$ cat src/rtl/rr_multi_arbiter.sv
// ============================================================================
// Module  : rr_multi_arbiter
// Brief   : Multi-grant (up to AMOUNT_M) fixed/round-robin arbiter with a
//           single registered output stage and valid/ready on both sides.
// Revision: 1.0
// ============================================================================
`default_nettype none

module rr_multi_arbiter #(
  parameter int WIDTH_N  = 10,
  parameter int AMOUNT_M = 2,
  parameter int IDX_W    = $clog2(WIDTH_N),
  parameter int CNT_W    = $clog2(AMOUNT_M + 1)
) (
  input  logic                               clk,
  input  logic                               reset_n,
  input  logic [WIDTH_N-1:0]                 req_i,
  input  logic                               mode_rr_i,
  input  logic                               req_vld_i,
  output logic                               req_rdy_o,
  output logic [AMOUNT_M-1:0][WIDTH_N-1:0]   gnt_o,
  output logic [AMOUNT_M-1:0][IDX_W-1:0]     gnt_idx_o,
  output logic [CNT_W-1:0]                   gnt_num_o,
  output logic                               gnt_vld_o,
  input  logic                               gnt_rdy_i
);

  logic [AMOUNT_M-1:0][WIDTH_N-1:0] r_gnt;
  logic [AMOUNT_M-1:0][IDX_W-1:0]   r_idx;
  logic [CNT_W-1:0]                 r_num;
  logic                             r_vld;
  logic [IDX_W-1:0]                 r_ptr;

  logic [AMOUNT_M-1:0][WIDTH_N-1:0] w_gnt;
  logic [AMOUNT_M-1:0][IDX_W-1:0]   w_idx;
  logic [CNT_W-1:0]                 w_cnt;
  logic [IDX_W-1:0]                 w_last;
  logic [IDX_W-1:0]                 w_start;
  logic [IDX_W:0]                   w_pos;
  logic [IDX_W-1:0]                 w_ptr_nxt;
  logic                             w_accept;

  assign req_rdy_o = ~r_vld | gnt_rdy_i;
  assign w_accept  = req_vld_i & req_rdy_o;

  // Walk the request vector once in rotated order; w_pos carries one extra
  // bit so start+k never overflows before the explicit modulo subtraction.
  always_comb begin
    w_gnt   = '0;
    w_idx   = '0;
    w_cnt   = '0;
    w_last  = '0;
    w_pos   = '0;
    w_start = mode_rr_i ? r_ptr : '0;
    for (int k = 0; k < WIDTH_N; k++) begin
      w_pos = {1'b0, w_start} + (IDX_W+1)'(k);
      if (w_pos >= (IDX_W+1)'(WIDTH_N)) begin
        w_pos = w_pos - (IDX_W+1)'(WIDTH_N);
      end
      if (req_i[w_pos[IDX_W-1:0]] && (w_cnt < CNT_W'(AMOUNT_M))) begin
        w_gnt[w_cnt][w_pos[IDX_W-1:0]] = 1'b1;
        w_idx[w_cnt]                   = w_pos[IDX_W-1:0];
        w_last                         = w_pos[IDX_W-1:0];
        w_cnt                          = w_cnt + 1'b1;
      end
    end
  end

  assign w_ptr_nxt = (w_last == IDX_W'(WIDTH_N - 1)) ? '0 : w_last + 1'b1;

  always_ff @(posedge clk or negedge reset_n) begin
    if (!reset_n) begin
      r_gnt <= '0;
      r_idx <= '0;
      r_num <= '0;
      r_vld <= 1'b0;
      r_ptr <= '0;
    end else if (w_accept) begin
      r_gnt <= w_gnt;
      r_idx <= w_idx;
      r_num <= w_cnt;
      r_vld <= 1'b1;
      // Fixed-mode and empty requests leave the round-robin pointer alone.
      if (mode_rr_i && (w_cnt != '0)) begin
        r_ptr <= w_ptr_nxt;
      end
    end else if (req_rdy_o) begin
      r_vld <= 1'b0;
    end
  end

  assign gnt_o     = r_gnt;
  assign gnt_idx_o = r_idx;
  assign gnt_num_o = r_num;
  assign gnt_vld_o = r_vld;

`ifndef SYNTHESIS
  a_req_hold: assert property (@(posedge clk) disable iff (!reset_n)
    (req_vld_i && !req_rdy_o) |=> (req_vld_i && $stable(req_i) && $stable(mode_rr_i)));

  a_out_stable: assert property (@(posedge clk) disable iff (!reset_n)
    (gnt_vld_o && !gnt_rdy_i) |=> (gnt_vld_o && $stable(gnt_o) &&
                                   $stable(gnt_idx_o) && $stable(gnt_num_o)));

  for (genvar k = 0; k < AMOUNT_M; k++) begin : g_slot_chk
    a_onehot: assert property (@(posedge clk) disable iff (!reset_n)
      w_accept |-> ($onehot0(w_gnt[k]) && ((w_gnt[k] & ~req_i) == '0)));
    for (genvar j = 0; j < k; j++) begin : g_pair_chk
      a_disjoint: assert property (@(posedge clk) disable iff (!reset_n)
        w_accept |-> ((w_gnt[j] & w_gnt[k]) == '0));
    end
  end
`endif

endmodule

`default_nettype wire
$ cat config.mk
export PLATFORM = ihp-sg13g2
export DESIGN_NAME = rr_multi_arbiter
export DESIGN_NICKNAME = d
export VERILOG_FILES = /design/src/rtl/rr_multi_arbiter.sv
export SDC_FILE = /design/constraint.sdc
export NUM_CORES = 1
export LEC_CHECK = 0
export BUFFER_PORTS_ARGS = -buffer_cell sg13g2_buf_2
export CAP_MARGIN = 10
export CORE_MARGIN = 30
export CORE_UTILIZATION = 60
export CTS_CLUSTER_SIZE = 8
export DETAILED_ROUTE_END_ITERATION = 7
export PLACE_DENSITY = 0.79
export SYNTH_ARGS = -nofsm -noshare
export SYNTH_HDL_FRONTEND = slang
export SYNTH_SLANG_ARGS = --single-unit
$ cat constraint.sdc
create_clock -name clk -period 7.9 [get_ports clk]
set_input_delay 0.79 -clock clk [delete_from_list [all_inputs] [get_ports clk]]
set_output_delay 0.79 -clock clk [all_outputs]
set_load 0.005 [all_outputs]
==> results of run 1 <==
## through the flow
step	cells	power, mW
after floorplan	964	1.65
after global placement	1005	1.94
after detailed placement	1005	1.96
after CTS	1019	2.05
after global routing	1019	2.24
final	1019	2.12
## layout make-up
type | count | area [um^2] | share of cell area
clock buffer | 9 | 131 | 0.0116
sequential | 35 | 1710 | 0.152
inverter | 50 | 274 | 0.0243
clock inverter | 5 | 27.2 | 0.00242
timing repair buffer | 155 | 1210 | 0.107
multi-input combinational | 765 | 7900 | 0.702
## cell usage after synthesis (7+ instances only)
library cell,n
inv_1,49
nand2b_1,23
and3_1,11
a21oi_1,61
o21ai_1,92
buf_8,10
or2_1,9
a21o_1,23
xnor2_1,11
and2_1,41
buf_2,15
dfrbpq_1,35
nor4_1,9
nor3_1,22
or3_1,7
nand4_1,20
a221oi_1,79
mux2_1,28
nor2_1,73
nor2b_1,16
buf_4,34
nand2_1,105
buf_1,54
a22oi_1,61
nand3_1,37
## cells by family after synthesis
family          count (synthesis)
buf+inv                       164
mux                            31
compound gates                320
flops                          35
xor+xnor                       13
simple gates                  401
## flip-flops by register name (all words and copies together), names as in the netlist
signal and flops:
gnt_idx_o 8, gnt_num_o 2, gnt_o 20, gnt_vld_o 1, r_ptr 4
## path summary, 6_finish.rpt
check / startpoint / endpoint / slack (ns) / depth (start not counted)
worst max-delay path: r_ptr[0] / gnt_o[4] / 3.46 / 20
worst min-delay path: gnt_idx_o[5] / gnt_idx_o[5] / 0.29 / 2
worst max register to register: r_ptr[0] / gnt_o[4] / 3.46 / 20
worst min register to register: gnt_idx_o[5] / gnt_idx_o[5] / 0.29 / 2
max in group asynchronous: reset_n / gnt_o[3] / 6.17 / 5
min in group asynchronous: reset_n / r_ptr[1] / 0.78 / 1
## layer usage
metal	share of wire	vias to the layer above	GRT usage	routed length (um)
Metal5	0.0060	-	0.000360	188
Metal4	0.11	28	0.00511	3500
Metal3	0.49	625	0.182	15300
Metal2	0.39	3748	0.235	12200
Metal1	-	3619	-	-
## cell usage in the layout (no fill, tap or decap), types with 41 or more instances in the layout
cell        n
buf_1     109
o21ai_1    92
inv_1      54
a22oi_1    61
a21oi_1    61
nor2_1     73
buf_2      46
a221oi_1   79
and2_1     41
nand2_1   105
## power breakdown
part	switching, mW	internal [mW]
clock	0.0399	0.0436
sequential	0.0295	0.328
combinational	1.11	0.571
total	1.18	0.943
## worst max-delay path: stages, from the launching register on
cell      delay (ns)
dfrbpq_1        0.32
buf_1           0.20
buf_1           0.23
buf_1           0.18
nand2_1         0.19
buf_1           0.21
mux2_1          0.28
a221oi_1        0.19
nand3b_1        0.14
a221oi_1        0.37
buf_1           0.24
nand4_1         0.24
a21oi_1         0.15
a21oi_1         0.16
nor4_1          0.26
or2_1           0.22
nor2_2          0.13
buf_1           0.17
mux2_1          0.16
a221oi_1        0.18
a22oi_1         0.08
==> flow_summary.yaml, run 1 <==
run_status:
  outcome: "completed"
final_layout:
  filler_cell_count: 1079
  nets: 1031
  area_growth_pct: 0.567
  num_antenna_cells: 0
  finalInstanceArea_mm2: 0.0113
  final_layout_size_suffix_gt1_frac: 0.0756
  utilization: 0.607
job:
  drv_cap: 0
detailed_routing:
  wl_per_cell_um: 30.7
  vias_per_cell: 7.87
  vias: 8020
  wirelength_um: 31200
  antenna_left: 0
  post-route-drc-count: 0
  dr.pass1.iters: 5
  dr.first_iter.drc_count: 993
synth:
  yosysSeqAreaShare: 0.153
  synth_compound_area_frac: 0.317
  yosysWarnings: 1
  ys_seq_elements: 35
  synth_top_area_share: 0.153
  syn_avg_cell_area_um2: 11.6
  synth_ff_type: "dfrbpq_1"
  synth_cell_types: 39
  synth-simple-area-share: 0.316
  synth_mux_area_frac: 0.0556
  syn_inst: 964
  synth_comb_area_leader: "compound AO/OA/AOI/OAI gates"
  synth.area.top_cells: "dfrbpq_1 (15%), a221oi_1 (10%), o21ai_1 (7.5%)"
  netlist_area_mm2: 0.0112
  synthXorXnorAreaFrac: 0.0169
  synth_area_leader_cell: "dfrbpq_1"
  synth_nets: 979
placed_design:
  dpl.hpwl_um: 25500
  placed_cell_area_mm2: 0.0111
  place_ws_ns: 3.63
  gp_congestion: 0.598
  portBuffers: 46
worst_hold_path:
  hold_path_class: "flip-flop to flip-flop"
timing:
  fanout_violations: 0
  whs_ns: 0.287
  max_clock_freq_mhz: 225
  post-route-min-period_ns: 4.44
  fin_tns_setup_ns: 0
  drv_slew: 0
  finClkSkew_ns: 0.00597
  hold_viol: 0
  slew-limit-headroom: 0.659
  setup_viol: 0
  worstMarginPinSlew_ns: 0.856
  post-route-period-util: 0.562
  finalWorstSetupSlack_ns: 3.46
  rsz0062_at_grt: "false"
setup_path:
  startpoint_type: "flip-flop"
  worst_setup_path_end_kind: "flip-flop"
  cp_max_fo: 8
  crit_type: "flip-flop to flip-flop"
  arrival_ns: 4.53
  cp.required_ns: 7.99
clock_tree:
  cts-root-buf: "buf_4"
  numCtsBuffers: 9
  clock-sinks: 35
  clock_latency_ns: 0.22
  h-tree-depth: 3
  cts_tree: "built"
  cts_hold_buf: 0
  path_clk_slew_ns: 0.04
  postCtsSetupBuffers: 0
  clk_path_buf_depth: 2
  cts_resized: 0
die:
  die_h_um: 197
  dieArea_mm2: 0.0386
  row_count: 36
  initial_core_util: 0.603
  core_area_mm2: 0.0186
  io_pins: 47
  n_tap_cell: 0
  die_width_um: 197
power_and_ir_drop:
  ir_drop_mv: 2.92
  power.static_leakage_nw: 493
  power-per-cell-area_mw_per_mm2: 189
global_route:
  grt_pass1_wl_um: 48100
  grt_max_degree: 9
  overflow: 0
  grt_pass1_vias: 7451
  groute.usage.overall: 0.104
  antenna_found_initial: 0
Power figures use the tool's default switching activity.
==> run 2, diff against run 1 <==
--- a/config.mk
+++ b/config.mk
@@ -5,10 +5,11 @@
 export SDC_FILE = /design/constraint.sdc
 export NUM_CORES = 1
 export LEC_CHECK = 0
+export ABC_AREA = 1
 export BUFFER_PORTS_ARGS = -buffer_cell sg13g2_buf_2
 export CAP_MARGIN = 10
 export CORE_MARGIN = 30
-export CORE_UTILIZATION = 60
+export CORE_UTILIZATION = 57
 export CTS_CLUSTER_SIZE = 8
 export DETAILED_ROUTE_END_ITERATION = 7
 export PLACE_DENSITY = 0.79
==> constraint.sdc (replaced) <==
create_clock -name clk -period 4 [get_ports clk]
set_input_delay 0.4 -clock clk [delete_from_list [all_inputs] [get_ports clk]]
set_output_delay 0.4 -clock clk [all_outputs]
set_load 0.005 [all_outputs]
==> run 2 against run 1 <==
Compared with the run above:
- flip-flop and latch count did not move
- utilization rose by 1.5 points
- via count fell by 16%
- synthesized cell count fell by 5.4%
- hold slack improved by 0.0041 ns
- cell area fell by 12%
- worst setup slack got worse by 3.2 ns
- non-clock buffer count fell by 45
- final cell count fell by 2.2%
==> flow_summary.yaml, run 2 <==
clock_tree:
  path_clk_slew_ns: 0.04
  clock_latency_ns: 0.22
  h-tree-depth: 3
  numCtsBuffers: 9
  cts_hold_buf: 0
  cts_tree: "built"
  cts-root-buf: "buf_4"
  clk_path_buf_depth: 2
  clock-sinks: 35
setup_path:
  arrival_ns: 3.87
  path_delay_family: "simple AND/OR/NAND/NOR gates"
  regToRegStartpoint: "r_ptr[0]"
  cpMostUsedCell: "nand2_2"
  worst_setup_path_end_kind: "flip-flop"
  cp.required_ns: 4.10
  slowest_stage: "nand3_1"
  startpoint_type: "input pin"
  crit_type: "input pin to flip-flop"
  setup.worst_path.start: "mode_rr_i"
  max_stage_delay_ns: 0.22
  cp_max_fo: 8
  critical_path_buf_inv_count: 5
synth:
  ys_top_cells_by_count: "nand2_1 (189), inv_1 (131), nor2_1 (115)"
  yosysMostFrequentCell: "nand2_1"
  synth_nets: 927
  synth_top_area_share: 0.185
  syn_inst: 912
  synth_ff_type: "dfrbpq_1"
  syn_avg_cell_area_um2: 10.2
  synth.area.top_cells: "dfrbpq_1 (19%), nand2_1 (15%), nor2_1 (9.0%)"
  synth_cell_types: 33
  synth_area_leader_cell: "dfrbpq_1"
  netlist_area_mm2: 0.00926
  yosysSeqAreaShare: 0.185
  yosysWarnings: 1
  ys_seq_elements: 35
global_route:
  grt_max_degree: 9
  groute.usage.overall: 0.0937
  grt_pass1_vias: 6130
  grt_pass1_wl_um: 39500
  overflow: 0
  antenna_found_initial: 0
final_layout:
  final_layout_size_suffix_gt1_frac: 0.144
  multi_input_area_mm2: 0.00623
  largest_reg_flops: 20
  nets: 1009
  layout_common_cells: "nand2_1 (189), inv_1 (136), nor2_1 (115)"
  filler_cell_count: 977
  area_growth_pct: 6.53
  num_antenna_cells: 0
  layout.area.seq_mm2: 0.00171
  utilization: 0.622
  fin_cells: 997
  final_common_cell: "nand2_1"
die:
  row_count: 33
  n_tap_cell: 0
  die_h_um: 187
  io_pins: 47
  die_width_um: 187
  initial_core_util: 0.584
  dieArea_mm2: 0.0351
  core_area_mm2: 0.0159
detailed_routing:
  dr.pass1.iters: 4
  antenna_left: 0
  wl_per_cell_um: 25.4
  vias: 6699
  wirelength_um: 25300
  post-route-drc-count: 0
  dr.first_iter.drc_count: 648
  drt-metal2-wl_um: 11300
  wl_metal3_um: 10900
  vias_per_cell: 6.72
  dr_wl_metal4_um: 3020
timing:
  hold_viol: 0
  drv_slew: 0
  fanout_violations: 0
  post-route-period-util: 0.943
  setup_viol: 0
  post-route-min-period_ns: 3.77
  finClkSkew_ns: 0.00259
  slew-limit-headroom: 0.831
  worstMarginPinSlew_ns: 0.423
  max_clock_freq_mhz: 265
placed_design:
  portBuffers: 46
  gp_congestion: 0.557
  dp.cells: 975
  dpl.hpwl_um: 21200
job:
  drv_cap: 0
run_status:
  outcome: "completed"
worst_hold_path:
  hold_path_class: "flip-flop to flip-flop"
  hold_start: "gnt_o[4]"
[run 2: changes by cell type in the layout (fill, tap and decap cells not counted), moves of 10 or more]
cell | before | now
a21o_1 | 23 | 3
a221oi_1 | 79 | 31
a22oi_1 | 61 | 25
and2_1 | 41 | 1
and3_1 | 11 | 1
buf_1 | 109 | 59
inv_1 | 54 | 136
inv_2 | 1 | 11
mux2_1 | 28 | 1
nand2_1 | 105 | 189
nand2_2 | 5 | 42
nand2b_1 | 23 | 11
nor2_1 | 73 | 115
o21ai_1 | 92 | 68
[run 2: kinds of logic after synthesis]
logic type / count (synthesis) / synth area share
flip-flops: 35 / 0.185
AO/OA/AOI/OAI: 197 / 0.224
AND/OR/NAND/NOR: 487 / 0.440
XOR/XNOR: 4 / 0.00627
buffers and inverters: 188 / 0.142
multiplexers: 1 / 0.00196
[run 2: worst register-to-register path, delay by kind of cell (launching register included)]
family,cells,stage delay [ns]
AND/OR/NAND/NOR,19,2.16
flip-flops,1,0.25
AO/OA/AOI/OAI,5,0.75
buffers and inverters,4,0.46
[run 2: layout make-up]
| cell class | instances | share of cell area |
|---|---|---|
| Timing Repair Buffer | 110 | 0.0909 |
| Multi-Input combinational cell | 689 | 0.631 |
| Sequential cell | 35 | 0.174 |
| Clock inverter | 5 | 0.00276 |
| Inverter | 149 | 0.0881 |
| Clock buffer | 9 | 0.0132 |
[run 2: timing repair]
action | in CTS | in global routing
setup buffers | 0 | 8
gates resized for setup | 0 | 2
endpoints found under the setup margin | 0 | 17
[run 2: per-layer routing]
metal / share of wire / GRT usage / vias up
Metal5: 0.0042 / 0 / -
Metal4: 0.12 / 0.00657 / 10
Metal3: 0.43 / 0.142 / 444
Metal2: 0.45 / 0.237 / 3036
Metal1: - / - / 3209
[run 2: worst paths after layout]
kind                       endpoint  slack, ns  cells after the start
max                        r_ptr[2]       0.23                     29
min                        gnt_o[4]       0.29                      2
max reg2reg                r_ptr[2]       0.27                     28
min reg2reg                gnt_o[4]       0.29                      2
max in group asynchronous  r_ptr[1]       2.91                      4
min in group asynchronous  gnt_o[7]       0.37                      1
[run 2: per-stage QoR]
stage                     TNS (ns)  setup WS (ns)  hold WS (ns)  area [um^2]
after CTS                        0          0.381         0.295         9790
final                            0          0.229         0.291         9860
after global routing      -0.00299       -0.00299         0.313         9860
after floorplan                  0          0.834         0.273         9260
after detailed placement         0          0.156         0.282         9640
after global placement           0          0.256         0.277         9640
Power of run 2 is not shown: default switching activity piles up to over one toggle a cycle in this logic, so the estimate is an artifact.
==> run 3, diff against run 2 <==
--- a/config.mk
+++ b/config.mk
@@ -9,10 +9,10 @@
 export BUFFER_PORTS_ARGS = -buffer_cell sg13g2_buf_2
 export CAP_MARGIN = 10
 export CORE_MARGIN = 30
-export CORE_UTILIZATION = 57
+export CORE_UTILIZATION = 60
 export CTS_CLUSTER_SIZE = 8
 export DETAILED_ROUTE_END_ITERATION = 7
-export PLACE_DENSITY = 0.79
+export PLACE_DENSITY = 0.8
 export SYNTH_ARGS = -nofsm -noshare
 export SYNTH_HDL_FRONTEND = slang
 export SYNTH_SLANG_ARGS = --single-unit
==> constraint.sdc (replaced) <==
create_clock -name clk -period 4.6 [get_ports clk]
set_input_delay 0.46 -clock clk [delete_from_list [all_inputs] [get_ports clk]]
set_output_delay 0.46 -clock clk [all_outputs]
set_load 0.005 [all_outputs]
==> run 3 against run 2 <==
Compared with the run above:
- final cell count fell by 1.8%
- via count fell by 0.99%
- worst setup slack improved by 0.21 ns
- highest routed layer unchanged
- critical endpoint is now gnt_o[19]
- largest cell class unchanged
==> flow_summary.yaml, run 3 (synthesis results as in run 2) <==
setup_path:
  worst_setup_path_end_kind: "flip-flop"
  regToRegStartpoint: "r_ptr[0]"
  startpoint_type: "input pin"
  crit_type: "input pin to flip-flop"
  setup.worst_path.start: "mode_rr_i"
  cp_max_fo: 8
  arrival_ns: 4.25
  rrSetupSlack_ns: 0.54
  cp.required_ns: 4.69
timing:
  max_clock_freq_mhz: 241
  setup_viol: 0
  fanout_violations: 0
  worstMarginPinSlew_ns: 0.534
  finalWorstSetupSlack_ns: 0.443
  finClkSkew_ns: 0.00474
  fin_tns_setup_ns: 0
  slew-limit-headroom: 0.787
  post-route-period-util: 0.904
  hold_viol: 0
  post-route-min-period_ns: 4.16
  drv_slew: 0
  rsz0062_at_grt: "false"
placed_design:
  gp_congestion: 0.600
  dpl.hpwl_um: 20800
  portBuffers: 46
  place_ws_ns: 0.285
final_layout:
  area_growth_pct: 4.96
  layout_common_cells: "nand2_1 (189), inv_1 (136), nor2_1 (115)"
  multi_input_area_mm2: 0.00623
  layout.area.seq_mm2: 0.00171
  final_common_cell: "nand2_1"
  largest_reg_flops: 20
  num_antenna_cells: 0
  nets: 991
  final_layout_size_suffix_gt1_frac: 0.142
  filler_cell_count: 933
detailed_routing:
  dr.first_iter.drc_count: 676
  vias: 6633
  antenna_left: 0
  wl_per_cell_um: 25.4
  dr.pass1.iters: 5
  post-route-drc-count: 0
  wirelength_um: 24900
  vias_per_cell: 6.78
die:
  initial_core_util: 0.618
  n_tap_cell: 0
  row_count: 32
  core_area_mm2: 0.0150
  die_h_um: 184
  dieArea_mm2: 0.0339
  io_pins: 47
  die_width_um: 184
global_route:
  grt_pass1_wl_um: 39100
  antenna_found_initial: 0
  grt_pass1_vias: 6235
  grt_max_degree: 9
  overflow: 0
  groute.usage.overall: 0.0971
clock_tree:
  h-tree-depth: 3
  numCtsBuffers: 9
  clk_path_buf_depth: 2
  clock_latency_ns: 0.22
  path_clk_slew_ns: 0.04
  clock-sinks: 35
  cts-root-buf: "buf_4"
  cts_hold_buf: 0
  cts_tree: "built"
worst_hold_path:
  hold_start: "gnt_o[2]"
  hold_path_class: "flip-flop to flip-flop"
run_status:
  outcome: "completed"
job:
  drv_cap: 0
## run 3: path summary, 6_finish.rpt
kind | end | depth (start not counted)
setup / recovery | gnt_o[19] | 28
hold / removal | gnt_o[2] | 2
setup reg to reg | gnt_o[19] | 27
hold reg to reg | gnt_o[2] | 2
max in group asynchronous | gnt_o[6] | 3
min in group asynchronous | gnt_o[11] | 1
## run 3: worst max-delay path, stage by stage
cell	delay [ns]
buf_2	0.11
nand2_2	0.17
buf_1	0.16
buf_1	0.14
a21oi_1	0.22
nand2_1	0.09
nand3_1	0.06
nand2_1	0.08
a21oi_1	0.20
nand3_1	0.24
buf_1	0.14
a21oi_2	0.10
inv_1	0.08
a21oi_2	0.17
nand2_1	0.26
nand2_2	0.11
a21oi_2	0.10
nand2_2	0.05
buf_1	0.17
nand2_2	0.09
a21oi_2	0.14
inv_4	0.07
a21oi_2	0.14
nand2_2	0.17
nor2b_1	0.15
buf_1	0.21
nand3_1	0.11
a22oi_1	0.09
## run 3: metrics by stage
step / util / instance area, um^2 / hold WS, ns / cells
after floorplan: - / 9260 / 0.273 / 912
after global placement: 0.637 / 9540 / 0.279 / 962
after detailed placement: 0.637 / 9540 / 0.282 / 962
after CTS: 0.647 / 9700 / 0.295 / 976
after global routing: 0.649 / 9720 / 0.310 / 979
final: 0.649 / 9720 / 0.290 / 979
## run 3: timing repair
action | CTS | global route
endpoints found under the setup margin | 0 | 3
setup buffers | 0 | 3
resized for setup | 0 | 0
## run 3: final cells by class
cell class,instances,area share
clock buffer,9,0.0134
multi-input combinational,689,0.641
sequential,35,0.176
clock inverter,5,0.00280
inverter,149,0.0894
timing repair buffer,92,0.0773
## run 3: layer usage
metal	GRT usage	routed length, um	vias up
Metal1	-	-	3166
Metal2	0.242	11100	2995
Metal3	0.148	10600	468
Metal4	0.00914	3140	4
Metal5	0.000104	27	-
Power of run 3 is left out for the same reason.
